[config.mk]
export PLATFORM = asap7
export DESIGN_NAME = dcache_req_buffer_flat
export DESIGN_NICKNAME = d
export VERILOG_FILES = /design/src/rtl/dcache_req_buffer_pkg.sv /design/src/rtl/dcache_req_buffer_if.sv /design/src/rtl/dcache_req_buffer_rbuf_entry_fmt.sv /design/src/rtl/dcache_req_buffer.sv /design/src/flat_wrapper.sv
export SDC_FILE = /design/constraint.sdc
export NUM_CORES = 1
export LEC_CHECK = 0
export BUFFER_PORTS_ARGS = -buffer_cell BUFx4_ASAP7_75t_R
export CAP_MARGIN = 5
export CELL_PAD_IN_SITES_DETAIL_PLACEMENT = 1
export CELL_PAD_IN_SITES_GLOBAL_PLACEMENT = 1
export CORE_AREA = 1 1 20.1 14.6
export CORNER = BC
export CTS_CLUSTER_DIAMETER = 10
export DETAILED_ROUTE_END_ITERATION = 10
export DIE_AREA = 0 0 21.1 15.6
export HOLD_SLACK_MARGIN = 2.0
export PLACE_DENSITY = 0.87
export SLEW_MARGIN = 15
export SYNTH_ARGS = -nofsm -noshare
export SYNTH_HDL_FRONTEND = slang
export SYNTH_SLANG_ARGS = --single-unit
export TNS_END_PERCENT = 5
[constraint.sdc]
# times in ps, capacitances in fF
create_clock -name clk -period 230 [get_ports clk]
set_input_delay 34.5 -clock clk [delete_from_list [all_inputs] [get_ports clk]]
set_output_delay 34.5 -clock clk [all_outputs]
set_load 5 [all_outputs]
[src/rtl/dcache_req_buffer_pkg.sv]
// Shared definitions for the dcache request buffer: size codes, op codes,
// entry field widths and the buffered-entry layout.
package dcache_req_buffer_pkg;

  localparam int RBUF_ADDR_W = 32;
  localparam int RBUF_DATA_W = 32;
  localparam int RBUF_STRB_W = RBUF_DATA_W / 8;
  localparam int RBUF_LANE_W = $clog2(RBUF_STRB_W);
  localparam int RBUF_TYPE_W = 4;
  localparam int RBUF_CODE_W = 2;

  localparam logic [RBUF_TYPE_W-1:0] SIZE_BYTE = 4'b0001;
  localparam logic [RBUF_TYPE_W-1:0] SIZE_HALF = 4'b0011;
  localparam logic [RBUF_TYPE_W-1:0] SIZE_WORD = 4'b1111;

  localparam logic OP_READ  = 1'b0;
  localparam logic OP_WRITE = 1'b1;

  typedef struct packed {
    logic [RBUF_ADDR_W-1:0] addr;
    logic [RBUF_TYPE_W-1:0] size;
    logic                   op;
    logic [RBUF_DATA_W-1:0] wdata;
    logic [RBUF_STRB_W-1:0] wstrb;
    logic                   uncache;
    logic                   cacop_en;
    logic [RBUF_CODE_W-1:0] cacop_code;
  } rbuf_ent_t;

  // Bit 0 is the M-valid flag, bit 1 the S-valid flag, so both come straight from flops.
  typedef enum logic [1:0] {
    OCC_EMPTY = 2'b00,
    OCC_M     = 2'b01,
    OCC_MS    = 2'b11
  } rbuf_occ_e;

endpackage

[src/rtl/dcache_req_buffer_if.sv]
// Request-side and rbuf-side signals of the dcache request buffer.
interface dcache_req_buffer_if
  import dcache_req_buffer_pkg::*;
#(
  parameter int ADDR_W = RBUF_ADDR_W,
  parameter int DATA_W = RBUF_DATA_W
) ();

  logic                   req_valid;
  logic                   req_ready;
  logic                   req_op;
  logic [ADDR_W-1:0]      req_addr;
  logic [RBUF_TYPE_W-1:0] req_type;
  logic [DATA_W-1:0]      req_wdata;
  logic                   req_uncache;
  logic                   req_cacop_en;
  logic [RBUF_CODE_W-1:0] req_cacop_code;

  logic                   rbuf_valid;
  logic                   rbuf_ready;
  logic [ADDR_W-1:0]      addr_rbuf;
  logic [RBUF_TYPE_W-1:0] type_rbuf;
  logic                   op_rbuf;
  logic [DATA_W-1:0]      wdata_rbuf;
  logic [DATA_W/8-1:0]    wstrb_rbuf;
  logic                   uncache_rbuf;
  logic                   cacop_en_rbuf;
  logic [RBUF_CODE_W-1:0] cacop_code_rbuf;

  modport slave (
    input  req_valid, req_op, req_addr, req_type, req_wdata,
           req_uncache, req_cacop_en, req_cacop_code, rbuf_ready,
    output req_ready, rbuf_valid, addr_rbuf, type_rbuf, op_rbuf, wdata_rbuf,
           wstrb_rbuf, uncache_rbuf, cacop_en_rbuf, cacop_code_rbuf
  );

  modport master (
    output req_valid, req_op, req_addr, req_type, req_wdata,
           req_uncache, req_cacop_en, req_cacop_code, rbuf_ready,
    input  req_ready, rbuf_valid, addr_rbuf, type_rbuf, op_rbuf, wdata_rbuf,
           wstrb_rbuf, uncache_rbuf, cacop_en_rbuf, cacop_code_rbuf
  );

endinterface

[src/rtl/dcache_req_buffer_rbuf_entry_fmt.sv]
// Capture-path formatter: moves store data to its byte lane and builds the
// write strobe so the buffered entry needs no further logic downstream.
module rbuf_entry_fmt
  import dcache_req_buffer_pkg::*;
(
  input  logic                   i_op,
  input  logic [RBUF_ADDR_W-1:0] i_addr,
  input  logic [RBUF_TYPE_W-1:0] i_size,
  input  logic [RBUF_DATA_W-1:0] i_wdata,
  input  logic                   i_uncache,
  input  logic                   i_cacop_en,
  input  logic [RBUF_CODE_W-1:0] i_cacop_code,
  output rbuf_ent_t              o_ent
);

  logic [RBUF_LANE_W-1:0] w_lane;
  logic [RBUF_STRB_W-1:0] w_strb_sh;

  assign w_lane = i_addr[RBUF_LANE_W-1:0];
  // Misaligned sizes shift strobe bits past the word; they are dropped here.
  assign w_strb_sh = RBUF_STRB_W'(i_size) << w_lane;

  always_comb begin
    o_ent            = '0;
    o_ent.addr       = i_addr;
    o_ent.size       = i_size;
    o_ent.op         = i_op;
    o_ent.wdata      = i_wdata << {w_lane, 3'b000};
    o_ent.wstrb      = (i_op == OP_WRITE && !i_cacop_en) ? w_strb_sh : '0;
    o_ent.uncache    = i_uncache;
    o_ent.cacop_en   = i_cacop_en;
    o_ent.cacop_code = i_cacop_code;
  end

endmodule

[src/rtl/dcache_req_buffer.sv]
// Two-entry (main M + skid S) request buffer feeding the dcache FSM.
// Optional RBUF_PERF_CNT_EN adds the stall_cnt back-pressure counter port.
module dcache_req_buffer
  import dcache_req_buffer_pkg::*;
(
  input  logic               clk,
  input  logic               rstn,
  input  logic               flush,
  dcache_req_buffer_if.slave bus
`ifdef RBUF_PERF_CNT_EN
  ,
  output logic [31:0]        stall_cnt
`endif
);

  rbuf_occ_e r_occ;
  rbuf_occ_e w_occ_nxt;
  logic      r_ready;
  rbuf_ent_t r_m;
  rbuf_ent_t r_s;
  rbuf_ent_t w_in_ent;
  logic      w_accept;
  logic      w_pop;
  logic      w_ld_m_in;
  logic      w_ld_m_s;
  logic      w_ld_s;

  rbuf_entry_fmt u_fmt (
    .i_op         (bus.req_op),
    .i_addr       (bus.req_addr),
    .i_size       (bus.req_type),
    .i_wdata      (bus.req_wdata),
    .i_uncache    (bus.req_uncache),
    .i_cacop_en   (bus.req_cacop_en),
    .i_cacop_code (bus.req_cacop_code),
    .o_ent        (w_in_ent)
  );

  assign w_accept = bus.req_valid & r_ready;
  assign w_pop    = r_occ[0] & bus.rbuf_ready;

  always_comb begin
    w_occ_nxt = r_occ;
    w_ld_m_in = 1'b0;
    w_ld_m_s  = 1'b0;
    w_ld_s    = 1'b0;
    if (flush) begin
      w_occ_nxt = OCC_EMPTY;
    end else begin
      case (r_occ)
        OCC_EMPTY: begin
          if (w_accept) begin
            w_ld_m_in = 1'b1;
            w_occ_nxt = OCC_M;
          end
        end
        OCC_M: begin
          if (w_pop) begin
            w_ld_m_in = w_accept;
            w_occ_nxt = w_accept ? OCC_M : OCC_EMPTY;
          end else if (w_accept) begin
            w_ld_s    = 1'b1;
            w_occ_nxt = OCC_MS;
          end
        end
        OCC_MS: begin
          // ready is low while S is full, so no accept can collide with the drain.
          if (w_pop) begin
            w_ld_m_s  = 1'b1;
            w_occ_nxt = OCC_M;
          end
        end
        default: w_occ_nxt = OCC_EMPTY;
      endcase
    end
  end

  always_ff @(posedge clk or negedge rstn) begin
    if (!rstn) begin
      r_occ   <= OCC_EMPTY;
      r_ready <= 1'b1;
    end else begin
      r_occ   <= w_occ_nxt;
      r_ready <= ~w_occ_nxt[1];
    end
  end

  // Entry fields only toggle on capture; stale contents behind a clear valid are harmless.
  always_ff @(posedge clk or negedge rstn) begin
    if (!rstn) begin
      r_m <= '0;
      r_s <= '0;
    end else begin
      if (w_ld_m_in) begin
        r_m <= w_in_ent;
      end else if (w_ld_m_s) begin
        r_m <= r_s;
      end
      if (w_ld_s) begin
        r_s <= w_in_ent;
      end
    end
  end

  assign bus.req_ready       = r_ready;
  assign bus.rbuf_valid      = r_occ[0];
  assign bus.addr_rbuf       = r_m.addr;
  assign bus.type_rbuf       = r_m.size;
  assign bus.op_rbuf         = r_m.op;
  assign bus.wdata_rbuf      = r_m.wdata;
  assign bus.wstrb_rbuf      = r_m.wstrb;
  assign bus.uncache_rbuf    = r_m.uncache;
  assign bus.cacop_en_rbuf   = r_m.cacop_en;
  assign bus.cacop_code_rbuf = r_m.cacop_code;

`ifdef RBUF_PERF_CNT_EN
  logic [31:0] r_stall_cnt;

  always_ff @(posedge clk or negedge rstn) begin
    if (!rstn) begin
      r_stall_cnt <= '0;
    end else if (bus.req_valid && !r_ready) begin
      r_stall_cnt <= r_stall_cnt + 32'd1;
    end
  end

  assign stall_cnt = r_stall_cnt;
`endif

endmodule
[src/flat_wrapper.sv]
// flat-port wrapper written by rule: the top's interface ports become plain ports
module dcache_req_buffer_flat import dcache_req_buffer_pkg::*;
  (clk, rstn, flush, bus_req_valid, bus_req_op, bus_req_addr, bus_req_type, bus_req_wdata, bus_req_uncache, bus_req_cacop_en, bus_req_cacop_code, bus_rbuf_ready, bus_req_ready, bus_rbuf_valid, bus_addr_rbuf, bus_type_rbuf, bus_op_rbuf, bus_wdata_rbuf, bus_wstrb_rbuf, bus_uncache_rbuf, bus_cacop_en_rbuf, bus_cacop_code_rbuf);
  dcache_req_buffer_if bus_i ();
  input  logic clk;
  input  logic rstn;
  input  logic flush;
  input wire logic [$bits(bus_i.req_valid)-1:0] bus_req_valid;
  input wire logic [$bits(bus_i.req_op)-1:0] bus_req_op;
  input wire logic [$bits(bus_i.req_addr)-1:0] bus_req_addr;
  input wire logic [$bits(bus_i.req_type)-1:0] bus_req_type;
  input wire logic [$bits(bus_i.req_wdata)-1:0] bus_req_wdata;
  input wire logic [$bits(bus_i.req_uncache)-1:0] bus_req_uncache;
  input wire logic [$bits(bus_i.req_cacop_en)-1:0] bus_req_cacop_en;
  input wire logic [$bits(bus_i.req_cacop_code)-1:0] bus_req_cacop_code;
  input wire logic [$bits(bus_i.rbuf_ready)-1:0] bus_rbuf_ready;
  output wire logic [$bits(bus_i.req_ready)-1:0] bus_req_ready;
  output wire logic [$bits(bus_i.rbuf_valid)-1:0] bus_rbuf_valid;
  output wire logic [$bits(bus_i.addr_rbuf)-1:0] bus_addr_rbuf;
  output wire logic [$bits(bus_i.type_rbuf)-1:0] bus_type_rbuf;
  output wire logic [$bits(bus_i.op_rbuf)-1:0] bus_op_rbuf;
  output wire logic [$bits(bus_i.wdata_rbuf)-1:0] bus_wdata_rbuf;
  output wire logic [$bits(bus_i.wstrb_rbuf)-1:0] bus_wstrb_rbuf;
  output wire logic [$bits(bus_i.uncache_rbuf)-1:0] bus_uncache_rbuf;
  output wire logic [$bits(bus_i.cacop_en_rbuf)-1:0] bus_cacop_en_rbuf;
  output wire logic [$bits(bus_i.cacop_code_rbuf)-1:0] bus_cacop_code_rbuf;
  assign bus_i.req_valid = bus_req_valid;
  assign bus_i.req_op = bus_req_op;
  assign bus_i.req_addr = bus_req_addr;
  assign bus_i.req_type = bus_req_type;
  assign bus_i.req_wdata = bus_req_wdata;
  assign bus_i.req_uncache = bus_req_uncache;
  assign bus_i.req_cacop_en = bus_req_cacop_en;
  assign bus_i.req_cacop_code = bus_req_cacop_code;
  assign bus_i.rbuf_ready = bus_rbuf_ready;
  assign bus_req_ready = bus_i.req_ready;
  assign bus_rbuf_valid = bus_i.rbuf_valid;
  assign bus_addr_rbuf = bus_i.addr_rbuf;
  assign bus_type_rbuf = bus_i.type_rbuf;
  assign bus_op_rbuf = bus_i.op_rbuf;
  assign bus_wdata_rbuf = bus_i.wdata_rbuf;
  assign bus_wstrb_rbuf = bus_i.wstrb_rbuf;
  assign bus_uncache_rbuf = bus_i.uncache_rbuf;
  assign bus_cacop_en_rbuf = bus_i.cacop_en_rbuf;
  assign bus_cacop_code_rbuf = bus_i.cacop_code_rbuf;
  dcache_req_buffer u_core (.clk(clk), .rstn(rstn), .flush(flush), .bus(bus_i));
endmodule
-- Word-level counts from Yosys, hierarchy flattened
Index checks and enable logic that the tools add are counted.
W data, S select, Z words.
- register bits after elaboration: 157
- latch bits: 0
- bits in writable memories: 0
- memory bits (read-only): 0
- input port bits: 78
- memories: 0
- $add $sub $neg: 0
- multiply operators: 0
- div/mod/pow operators: 0
- order comparisons: 0
- eq/ne operators: 5
- shift-type cells: 2
- multiplexer cells: 20
- bitwise logic cells: 3
- reductions and logical operators: 5
- operators with widths (kind ; count):
    $mux W77 ; 2
    $shl A32 B5 Y32 ; 1
    $mux W1 ; 10
    $mux W2 ; 5
    $ne A3 B2 Y1 const B ; 2
    $pmux W2 S3 ; 1
    $mux W4 ; 1
    $ne A4 B2 Y1 const B ; 1
    $shl A4 B2 Y4 ; 1
    $reduce_and A3 Y1 ; 1
    $and A1 B1 Y1 ; 2
    $eq A2 B1 Y1 const B ; 1
    $eq A2 B2 Y1 const B ; 1
    $logic_not A2 Y1 ; 1
    $pmux W1 S2 ; 1
    $reduce_bool A2 Y1 ; 1
    $logic_and A1 B1 Y1 ; 1
    $logic_not A1 Y1 ; 1
    $not A1 Y1 ; 1

-- Logic depth before layout (Yosys ltp)
Gate-level depths: netlist of run 1.
- depth in word-level cells: 6
- gate-level depth with buffers: 8
- gate-level depth less buffers: 4

-- By module
A second synthesis of run 1 with hierarchy kept.
- cells, all modules: 761
- area, all modules: 114.555 sq um
- modules (own cells, without submodules) (module ; instances ; cells an instance ; area an instance (sq um) ; seq. area each (sq um)):
    dcache_req_buffer ; 1 ; 605 ; 99.683 ; 59.516
    rbuf_entry_fmt ; 1 ; 156 ; 14.872 ; 0.000

-- Least setup slack after synthesis of run 1
No wires, ideal clock.
- kind: reg2reg
- start: register u_core.r_ready (netlist: u_core.bus.req_ready)
- end: register u_core.r_s[30] in the netlist's numbering
- setup time: 14.7 ps
- arrival: 176.3 ps
- setup slack: 39.1 ps
- stages on the path, launching flop included: 6
- buffers on the path: 2
- clock period less this slack: 190.9 ps
- cells stage by stage: DFFASRHQNx1 INVx1 AND5x1 BUFx3 BUFx2 OA21x2
- longest elaborated chain between the ends: 5
- RTL lines (element ; RTL line ; text):
    start, declared ; dcache_req_buffer.sv:18 ; logic r_ready;
    start signal, assigned ; dcache_req_buffer.sv:84 ; r_ready <= ~w_occ_nxt[1];
    $and A1 B1 Y1 ; dcache_req_buffer.sv:39 ; assign w_accept = bus.req_valid & r_ready;
    $mux W1 ; dcache_req_buffer.sv:61 ; end else if (w_accept) begin
    $mux W1 ; dcache_req_buffer.sv:58 ; if (w_pop) begin
    $mux W1 ; dcache_req_buffer.sv:50 ; case (r_occ)
    $mux W1 ; dcache_req_buffer.sv:47 ; if (flush) begin
    end signal, assigned ; dcache_req_buffer.sv:100 ; r_s <= w_in_ent;
    end, declared ; dcache_req_buffer.sv:20 ; rbuf_ent_t r_s;
No other way between the ends.
A chain may end at the register's enable or synchronous reset.

-- Worst setup path after layout of run 1
- start: register u_core.r_occ[0]
- end: register u_core.r_m (netlist bit u_core.bus.addr_rbuf[31])
- longest elaborated chain between the ends: 5
- elaborated cells between the ends (all ways): 12
- classes of those cells: eq/ne: 2; mux: 7; bitwise: 1; reduce/logical: 2
- RTL lines (element ; RTL line ; text):
    start, declared ; dcache_req_buffer.sv:16 ; rbuf_occ_e r_occ;
    start signal, assigned ; dcache_req_buffer.sv:83 ; r_occ <= w_occ_nxt;
    $and A1 B1 Y1 ; dcache_req_buffer.sv:40 ; assign w_pop = r_occ[0] & bus.rbuf_ready;
    $mux W1, on equally long branches ; dcache_req_buffer.sv:58, dcache_req_buffer.sv:68 ;
    $pmux W1 S2 / $mux W1 (equally long branches) ; dcache_req_buffer.sv:50 ;
    $mux W1 ; dcache_req_buffer.sv:47 ;
    $mux W77 / $reduce_bool A2 Y1 (equally long branches) ; -- ;
    end signal, assigned ; dcache_req_buffer.sv:95 ; r_m <= w_in_ent;
    end signal, assigned ; dcache_req_buffer.sv:97 ; r_m <= r_s;
    end, declared ; dcache_req_buffer.sv:19 ; rbuf_ent_t r_m;
Several ways; a longest one is shown, not always the timed one.

==> qor.csv, run 1 <==
stage,metric,value,unit
clocking,cts_buffers,17,
floorplan,core.rowCount,50,
floorplan,core,257,µm²
finish,drive_gt1_frac,0.326,
floorplan,start_util,0.448,
timing,holdWs,4.46,ps
yosys,synth_cell_types,31,
run_status,status,completed,
critical_path,worstSetupEndpoint,u_core.bus.addr_rbuf[31],
finish,fill_cells,1814,
timing,finalCriticalPeriod,223,ps
routing,drt_iter0_drc,378,
clocking,clkSinkCount,157,
timing,final.setup.tns,0,ps
finish,fin_cells,1259,
global_route,grt_start_max_net_pins,49,
timing,hold_viol,0,
critical_path,crit_required,277,ps
global_route,grt_pass1_wl,4.54,mm
timing,fin_skew,3.89,ps
finish,final_cell_mix,"157 x BUFx4, 157 x DFFASRHQNx1, 157 x TIEHIx1",
critical_path,critPathMaxFanout,44,
yosys,syn_area,115,µm²
critical_path,reg2regPathDepth,5,
floorplan,die_w,21.1,µm
critical_path,start_kind,flop,
finish,multi_input_area,45.2,µm²
routing,dr_total_vias,9023,
timing,drv_slew,0,
timing,slew_headroom,0.661,
timing,finalCritPeriodShare,0.970,
clocking,cts_tree,done,
power,powerDensity,21100,nW/µm²
min_path,hold_class,in -> reg,
yosys,avgSynthCellArea,0.152,µm²
clocking,clock_path_buffers,2,
routing,viasPerCell,7.17,
clocking,clkLatencyLatePin,64,ps
routing,drc,0,
place,gp_congestion,0.564,
routing,wl,2.99,mm
finish,final_cell_area,151,µm²
timing,setup_viol,0,
floorplan,die-area,329,µm²
finish,final_util,0.586,
timing,rsz0062_at_grt,no,
routing,drtPass1Iterations,4,
critical_path,cp.arrival,270,ps
routing,wl_m2,1.12,mm
global_route,grt_pass1_vias,8416,
yosys,ys_seq_elements,157,
yosys,ys_seq_area_frac,0.517,
routing,routed-wl-m3,1.44,mm
job,cap_violations,0,
yosys,yosys_warnings,1,
place,dpl_cell_area,140,µm²
critical_path,cp-startpoint,u_core.r_occ[0],
place,io_buffers,156,
floorplan,io_pins,157,
routing,wire_per_inst,2.37,µm
power,p_leak,0.0693,µW
critical_path,cp-end-kind,flop,
clocking,post-cts-setup-buffer-count,0,
critical_path,r2r-start,u_core.r_occ[0],
power,peakVddDrop,0.00799,V
clocking,clockRootBuffer,BUFx4,
clocking,clk_pin_slew,14,ps
finish,n_antenna_cell,0,
critical_path,reg2reg_to,u_core.bus.addr_rbuf[31],
timing,fmax,4.48,GHz
place,dpl.cell_count,1141,
yosys,netlist_instances,760,
yosys,async_flop_share,1.00,
critical_path,reg2reg_slack,7,ps
finish,register_area,59.5,µm²
yosys,synth_ff_type,DFFASRHQNx1,
place,hpwl,2.05,mm
global_route,grt.overflow.total,0,
floorplan,die_h,15.6,µm
routing,drtAntennaViolNets,0,
routing,dr_wl_m4,322,µm
critical_path,critical_path_class,reg -> reg,
clocking,htree_levels,4,
finish,syn2layout_area_growth,30.9,%
finish,final_nets,1224,
timing,worst_slew_pin_slew,108,ps
global_route,track_usage,0.108,
-- metal layers --
layer / part of all wire / vias to the layer above / track usage
M7: 0 / - / 0
M6: 0 / 0 / 0
M5: 0.033 / 0 / 0.0267
M4: 0.11 / 117 / 0.0317
M3: 0.48 / 678 / 0.208
M2: 0.38 / 5026 / 0.263
M1: - / 3202 / -
-- cell type report --
type / instances / share of cell area
flip-flops and latches: 157 / 0.395
multi-input cells: 415 / 0.300
repair buffers: 269 / 0.171
tie cells: 157 / 0.0455
inverters: 129 / 0.0376
clock buffers: 23 / 0.0277
well taps: 100 / 0.0193
clock inverters: 9 / 0.00483
-- worst min path at each step --
stage,startpoint,endpoint,slack [ps],depth (start not counted)
finish,bus_req_addr[23],u_core.bus.addr_rbuf[23],4,3
global placement,u_core.r_s[19],u_core.r_s[19],38,1
CTS,bus_req_addr[16],u_core.r_s[61],2,3
floorplan,rstn,u_core.bus.req_ready,9,0
detailed placement,u_core.r_s[18],u_core.r_s[18],38,1
global route,bus_req_addr[21],u_core.bus.addr_rbuf[21],1,3
-- cell usage after synthesis, types with 11 or more instances --
cell type / instances / share of area
AND2x2: 23 / 0.017
INVx1: 128 / 0.049
AO222x2: 13 / 0.020
AO221x1: 60 / 0.076
OAI21x1: 11 / 0.011
NAND2x1: 25 / 0.019
AOI21x1: 19 / 0.019
NOR2x1: 92 / 0.070
OR3x1: 13 / 0.0099
AND4x1: 12 / 0.011
AND3x1: 12 / 0.0091
AOI211x1: 14 / 0.021
OA21x2: 19 / 0.017
BUFx2: 44 / 0.028
AO21x1: 76 / 0.058
DFFASRHQNx1: 157 / 0.52
-- state kept, by name, summed over array words and instances, names as in the netlist --
signal and cells:
u_core.bus.cacop_en_rbuf 1, u_core.bus.req_ready 1, u_core.bus.cacop_code_rbuf 2, u_core.bus.addr_rbuf 32
u_core.bus.uncache_rbuf 1, u_core.r_occ 2, u_core.bus.op_rbuf 1, u_core.bus.wstrb_rbuf 4
u_core.bus.type_rbuf 4, u_core.r_s 77, u_core.bus.wdata_rbuf 32
-- worst max-delay path: stages (launching register included) --
cell and delay, ps:
DFFASRHQNx1 59, OR2x2 24, OR3x2 31, BUFx24 24
NOR2x1 17, AO221x1 19
-- metrics by stage --
stage,worst slack (ps),total power [µW]
after floorplan,39.1,1930
after global placement,21.4,2210
after detailed placement,18.2,2230
after CTS,15.1,3170
after global routing,2.91,3270
final,6.99,3190
-- logic make-up (layout without fill, tap and decap cells) --
group / count (synthesis) / after routing / share of synthesized area
AOI/OAI and AO/OA: 230 / 230 / 0.247
buffers and inverters: 187 / 430 / 0.0920
and+or+nand+nor: 185 / 185 / 0.144
DFF: 157 / 157 / 0.517
other: 1 / 157 / 0.000380
-- report_power, final --
group	internal, µW	switching [µW]	total (µW)
registers	1150	157	1310
clock network	516	416	932
logic	463	480	943
-- repair_timing --
| action | CTS | global route |
|---|---|---|
| resized for setup | 0 | 0 |
| hold buffers | 65 | 21 |
| endpoints found under the hold margin | 132 | 21 |
Note: power is estimated with default switching activity, not from simulation.
==> run 2: changes to the inputs <==
Settings changed: CAP_MARGIN 5 to unset, SETUP_SLACK_MARGIN set to 50.0.
Clock period 230 ps to 225 ps, I/O delays scaled along.
==> run 2 against run 1 <==
- sequential power hardly changed
- hold slack better by 0.31 ps
- critical endpoint is now u_core.r_s[16]
- via count is 3.2% higher
==> qor.csv, run 2 (synthesized netlist as in run 1, its figures left out) <==
stage,metric,value,unit,change
run_status,status,completed,,
finish,final_nets,1261,,+3.0%
timing,finalCritPeriodShare,0.891,,-0.0785
global_route,grt_pass1_vias,8756,,+4.0%
timing,drv_slew,0,,unchanged
power,swShare,0.328,,-0.00233
timing,worst_slew_pin_slew,90.4,ps,-18.0 ps
min_path,hp-start,bus_req_cacop_code[0],,
clocking,clkSinkCount,157,,unchanged
clocking,clock_path_buffers,2,,unchanged
timing,final.setup.tns,0,ps,unchanged
routing,dr_total_vias,9308,,+3.2%
place,post-place-ws,22.4,ps,+4.23 ps
timing,holdWs,4.77,ps,+0.311 ps
min_path,hold_class,in -> reg,,
critical_path,r2r-start,u_core.r_occ[0],,
finish,largest_reg_flops,77,,unchanged
global_route,grt_pass1_wl,4.75,mm,+4.6%
power,p_int,2210,µW,+3.5%
finish,n_antenna_cell,0,,unchanged
floorplan,start_util,0.448,,unchanged
floorplan,die_h,15.6,µm,unchanged
floorplan,die-area,329,µm²,unchanged
finish,final_cell_mix,"159 x BUFx4, 157 x DFFASRHQNx1, 157 x TIEHIx1",,
timing,hold_viol,0,,unchanged
floorplan,core,257,µm²,unchanged
critical_path,cp-end-kind,flop,,
timing,slew_headroom,0.717,,+0.0562
job,cap_violations,0,,unchanged
routing,drt_iter0_drc,277,,-27%
place,dpl_cell_area,140,µm²,+0.37%
power,seqPwrFrac,0.407,,-0.004
global_route,grt_start_max_net_pins,39,,-20%
finish,layout_commonest_cell,BUFx4,,
place,hpwl,2.07,mm,+0.87%
routing,drc,0,,unchanged
routing,drtAntennaViolNets,0,,unchanged
power,switching_power,1080,µW,+2.5%
timing,setup_slack,24.5,ps,+17.5 ps
clocking,cts_buffers,17,,unchanged
finish,syn2layout_area_growth,34.1,%,
critical_path,critical_path_class,reg -> reg,,
place,gp_congestion,0.553,,-1.9%
timing,rsz0062_at_grt,yes,,
power,comb_power_share,0.299,,+0.003
power,clockPowerShare,0.293,,about the same
place,io_buffers,156,,unchanged
floorplan,die_w,21.1,µm,unchanged
clocking,clockRootBuffer,BUFx4,,
clocking,htree_levels,4,,unchanged
routing,wl,3.10,mm,+3.7%
power,powerDensity,21300,nW/µm²,+0.73%
clocking,clk_pin_slew,13,ps,-2 ps
timing,fmax,4.99,GHz,+11%
critical_path,crit_required,273,ps,-4 ps
floorplan,core.rowCount,50,,unchanged
timing,fin_skew,3.39,ps,-0.505 ps
global_route,track_usage,0.114,,+0.00576
routing,wire_per_inst,2.39,µm,+0.72%
critical_path,critPathMaxFanout,22,,-50%
finish,fill_cells,1835,,+1.2%
timing,setup_viol,0,,unchanged
floorplan,io_pins,157,,unchanged
finish,top_register,u_core.r_s,,
timing,finalCriticalPeriod,200,ps,-22.5 ps
finish,final_util,0.600,,+0.0143
power,peakVddDrop,0.00703,V,-12%
clocking,clkLatencyLatePin,62,ps,about the same
critical_path,reg2reg_slack,25,ps,+18 ps
finish,final_cell_area,154,µm²,+2.4%
critical_path,cp-startpoint,u_core.r_occ[0],,
power,p_leak,0.0731,µW,+5.4%
global_route,grt.overflow.total,0,,unchanged
critical_path,cp.arrival,248,ps,-22 ps
clocking,cts_tree,done,,
finish,drive_gt1_frac,0.349,,+0.0225
routing,viasPerCell,7.18,,+0.21%
critical_path,start_kind,flop,,
routing,drtPass1Iterations,7,,+3
-- run 2: layout make-up --
type                       instances  area [µm²]  share of cell area
sequential                       157        59.5               0.385
multi-input combinational        415        45.4               0.294
timing repair buffer             306        29.1               0.188
tie                              157        6.87              0.0445
inverter                         129        5.69              0.0368
clock buffer                      23        4.27              0.0277
tap                              100        2.92              0.0189
clock inverter                     9       0.714             0.00462
-- run 2: worst paths after layout --
kind	depth (start not counted)	end
min	3	u_core.bus.cacop_code_rbuf[0]
max	6	u_core.r_s[16]
min in group asynchronous	3	u_core.r_s[58]
max reg2reg	6	u_core.r_s[16]
max in group asynchronous	4	u_core.bus.addr_rbuf[29]
min reg2reg	1	u_core.r_s[22]
-- run 2: timing repair --
action,4_1_cts,5_1_grt
resized for setup,13,3
gates cloned,2,1
hold buffers,88,12
endpoints found under the setup margin,173,219
hold endpoints to repair,139,12
setup buffers,3,6
pin swaps,1,2
-- run 2: per-stage QoR --
stage | cells | power (µW)
after floorplan | 916 | 1970
after global placement | 1152 | 2260
after detailed placement | 1152 | 2280
after CTS | 1277 | 3280
after global routing | 1296 | 3380
final | 1296 | 3290
-- run 2: worst max-delay path, cell delays in order (launching register included) --
cell and delay, ps:
DFFASRHQNx1 46, BUFx3 18, OR3x1 23, OR4x1 34, BUFx6f 22, OR3x1 28
OAI21x1 7
-- run 2: power groups by stage --
stage | Sequential, µW | Combinational, µW | Clock (µW)
after global placement | 1350 | 914 | 0
after floorplan | 1330 | 638 | 0
final | 1340 | 984 | 965
after CTS | 1340 | 971 | 968
after global routing | 1350 | 1020 | 1000
after detailed placement | 1360 | 926 | 0
-- run 2: per-layer routing --
metal,GRT usage,wire length [µm],up-vias
M1,-,-,3276
M2,0.274,1150,5139
M3,0.226,1490,771
M4,0.0318,361,122
M5,0.0251,92,0
M6,0,0,0
M7,0,0,-
==> run 3: changes to the inputs <==
Settings changed: BUFFER_PORTS_ARGS -buffer_cell BUFx4_ASAP7_75t_R to -buffer_cell BUFx2_ASAP7_75t_R, MAX_ROUTING_LAYER set to M5.
==> run 3 against run 2 <==
- clock-buffer cell count grew 6
- final area shrank 3.0%
- clock skew grew 0.94 ps
- global-route usage grew 3.2 points
- sequential power is essentially flat
- sequential cell count is the same
- sequential share of layout area grew 1.2 points
- routed wire length grew 0.32%
- non-clock buffer count shrank 11
- utilization shrank 1.8 points
- largest cell class unchanged
- largest power group unchanged
==> qor.csv, run 3 (synthesized netlist as in run 1, its figures left out) <==
stage,metric,value,unit,change
global_route,grt.overflow.total,0,,unchanged
clocking,cts_buffers,17,,unchanged
critical_path,critical_path_class,reg -> reg,,
routing,drt_iter0_drc,369,,+33%
job,cap_violations,0,,unchanged
routing,wl,3.11,mm,+0.32%
floorplan,die-area,329,µm²,unchanged
clocking,clock_path_buffers,2,,unchanged
critical_path,reg2reg_slack,23,ps,about the same
floorplan,io_pins,157,,unchanged
min_path,hold_class,in -> reg,,
clocking,clkLatencyLatePin,63,ps,about the same
global_route,grt_start_max_net_pins,49,,+26%
critical_path,cp-end-kind,flop,,
floorplan,core.rowCount,50,,unchanged
clocking,clk_pin_slew,12,ps,about the same
run_status,status,completed,,
finish,top_register,u_core.r_s,,
clocking,htree_levels,4,,unchanged
clocking,cts_tree,done,,
critical_path,cp.arrival,260,ps,+12 ps
critical_path,crit_required,283,ps,+10 ps
global_route,grt-busiest-layer,M2,,
global_route,grt.m2_usage,0.268,,-0.00577
routing,drc,0,,unchanged
place,io_buffers,156,,unchanged
timing,drv_slew,0,,unchanged
critical_path,critPathMaxFanout,19,,-14%
clocking,clkSinkCount,157,,unchanged
finish,final_cell_mix,"255 x BUFx2, 157 x DFFASRHQNx1, 157 x TIEHIx1",,
floorplan,die_h,15.6,µm,unchanged
timing,hold_viol,0,,unchanged
global_route,grt_pass1_vias,8634,,-1.4%
place,gp_congestion,0.602,,+9.0%
power,p_leak,0.0687,µW,-6.0%
finish,layout_commonest_cell,BUFx2,,
timing,setup_viol,0,,unchanged
finish,n_antenna_cell,0,,unchanged
timing,holdWs,5.69,ps,+0.918 ps
routing,drtPass1Iterations,4,,-3
floorplan,core,257,µm²,unchanged
power,peakVddDrop,0.00698,V,-0.80%
routing,drtAntennaViolNets,0,,unchanged
routing,dr_total_vias,9170,,-1.5%
critical_path,start_kind,flop,,
global_route,grt.m3_usage,0.213,,-0.0132
global_route,m4_usage,0.0376,,+0.00582
floorplan,die_w,21.1,µm,unchanged
timing,final.setup.tns,0,ps,unchanged
global_route,grt_pass1_wl,4.67,mm,-1.6%
place,hpwl,2.00,mm,-3.5%
finish,drive_gt1_frac,0.348,,-0.000726
timing,fmax,4.95,GHz,-0.71%
finish,largest_reg_flops,77,,unchanged
routing,wire_per_inst,2.41,µm,+1.0%
finish,syn2layout_area_growth,30.1,%,
timing,finalCriticalPeriod,202,ps,+1.43 ps
timing,fin_skew,4.33,ps,+0.944 ps
timing,rsz0062_at_grt,yes,,
timing,slew_headroom,0.714,,-0.00308
clocking,clockRootBuffer,BUFx4,,
timing,worst_slew_pin_slew,91.4,ps,+0.985 ps
power,powerDensity,21800,nW/µm²,+2.3%
global_route,track_usage,0.145,,+0.0317
finish,final_nets,1252,,-0.71%
routing,viasPerCell,7.13,,-0.79%
timing,finalCritPeriodShare,0.897,,+0.00636
floorplan,start_util,0.448,,unchanged
==> run 3: final timing paths <==
| path | start | endpoint | cells past startpoint |
|---|---|---|---|
| worst max-delay path | u_core.r_occ[0] | u_core.r_s[72] | 8 |
| worst min-delay path | bus_req_type[0] | u_core.bus.type_rbuf[0] | 3 |
| worst max register to register | u_core.r_occ[0] | u_core.r_s[72] | 8 |
| worst min register to register | u_core.r_s[22] | u_core.r_s[22] | 1 |
| max in group asynchronous | rstn | u_core.r_s[26] | 5 |
| min in group asynchronous | rstn | u_core.bus.req_ready | 4 |
==> run 3: final cells by class <==
type | instances | area, µm²
clock buffers | 29 | 5.09
clock inverters | 3 | 0.233
fillers | 1854 | 107
inverters | 129 | 5.70
multi-input cells | 417 | 45.8
flip-flops and latches | 157 | 59.5
well taps | 100 | 2.92
tie cells | 157 | 6.87
repair buffers | 295 | 23.8
==> run 3: repair_timing <==
action | CTS | global route
hold buffers | 94 | 1
setup endpoints to repair | 155 | 190
pin swaps | 5 | 12
hold endpoints to repair | 122 | 1
gates cloned | 3 | 5
gates resized for setup | 13 | 13
setup buffers | 1 | 9
==> run 3: per-stage QoR <==
step / power, µW / instance area [µm²] / worst slack, ps / utilization / instances
6_report: 3260 / 150 / 23.1 / 0.582 / 1287
3_3_place_gp: 2180 / 135 / 11.0 / 0.523 / 1142
2_1_floorplan: 1970 / 122 / 41.1 / - / 916
3_5_place_dp: 2200 / 135 / 9.63 / 0.523 / 1142
5_1_grt: 3350 / 150 / 17.2 / 0.582 / 1287
4_1_cts: 3250 / 148 / 25.2 / 0.574 / 1272
==> run 3: per-layer routing <==
| metal | share of wire | routed length [µm] |
|---|---|---|
| M3 | 0.47 | 1450 |
| M7 | 0 | 0 |
| M4 | 0.13 | 391 |
| M2 | 0.37 | 1150 |
| M5 | 0.036 | 113 |
| M6 | 0 | 0 |
==> run 3: power breakdown <==
part           switching (µW)  leakage, µW  internal (µW)
Sequential                162       0.0179           1180
Clock                     399      0.00485            618
Combinational             494       0.0459            410
Total                    1050       0.0687           2210
==> run 3: critical path, cell delays in order, from the launching register on <==
cell and delay [ps]:
DFFASRHQNx1 56, BUFx3 24, NOR2x2 10, AND5x2 28, BUFx3 16, BUFx6f 12, BUFx12f 13, NOR2x1 11
AO21x1 17
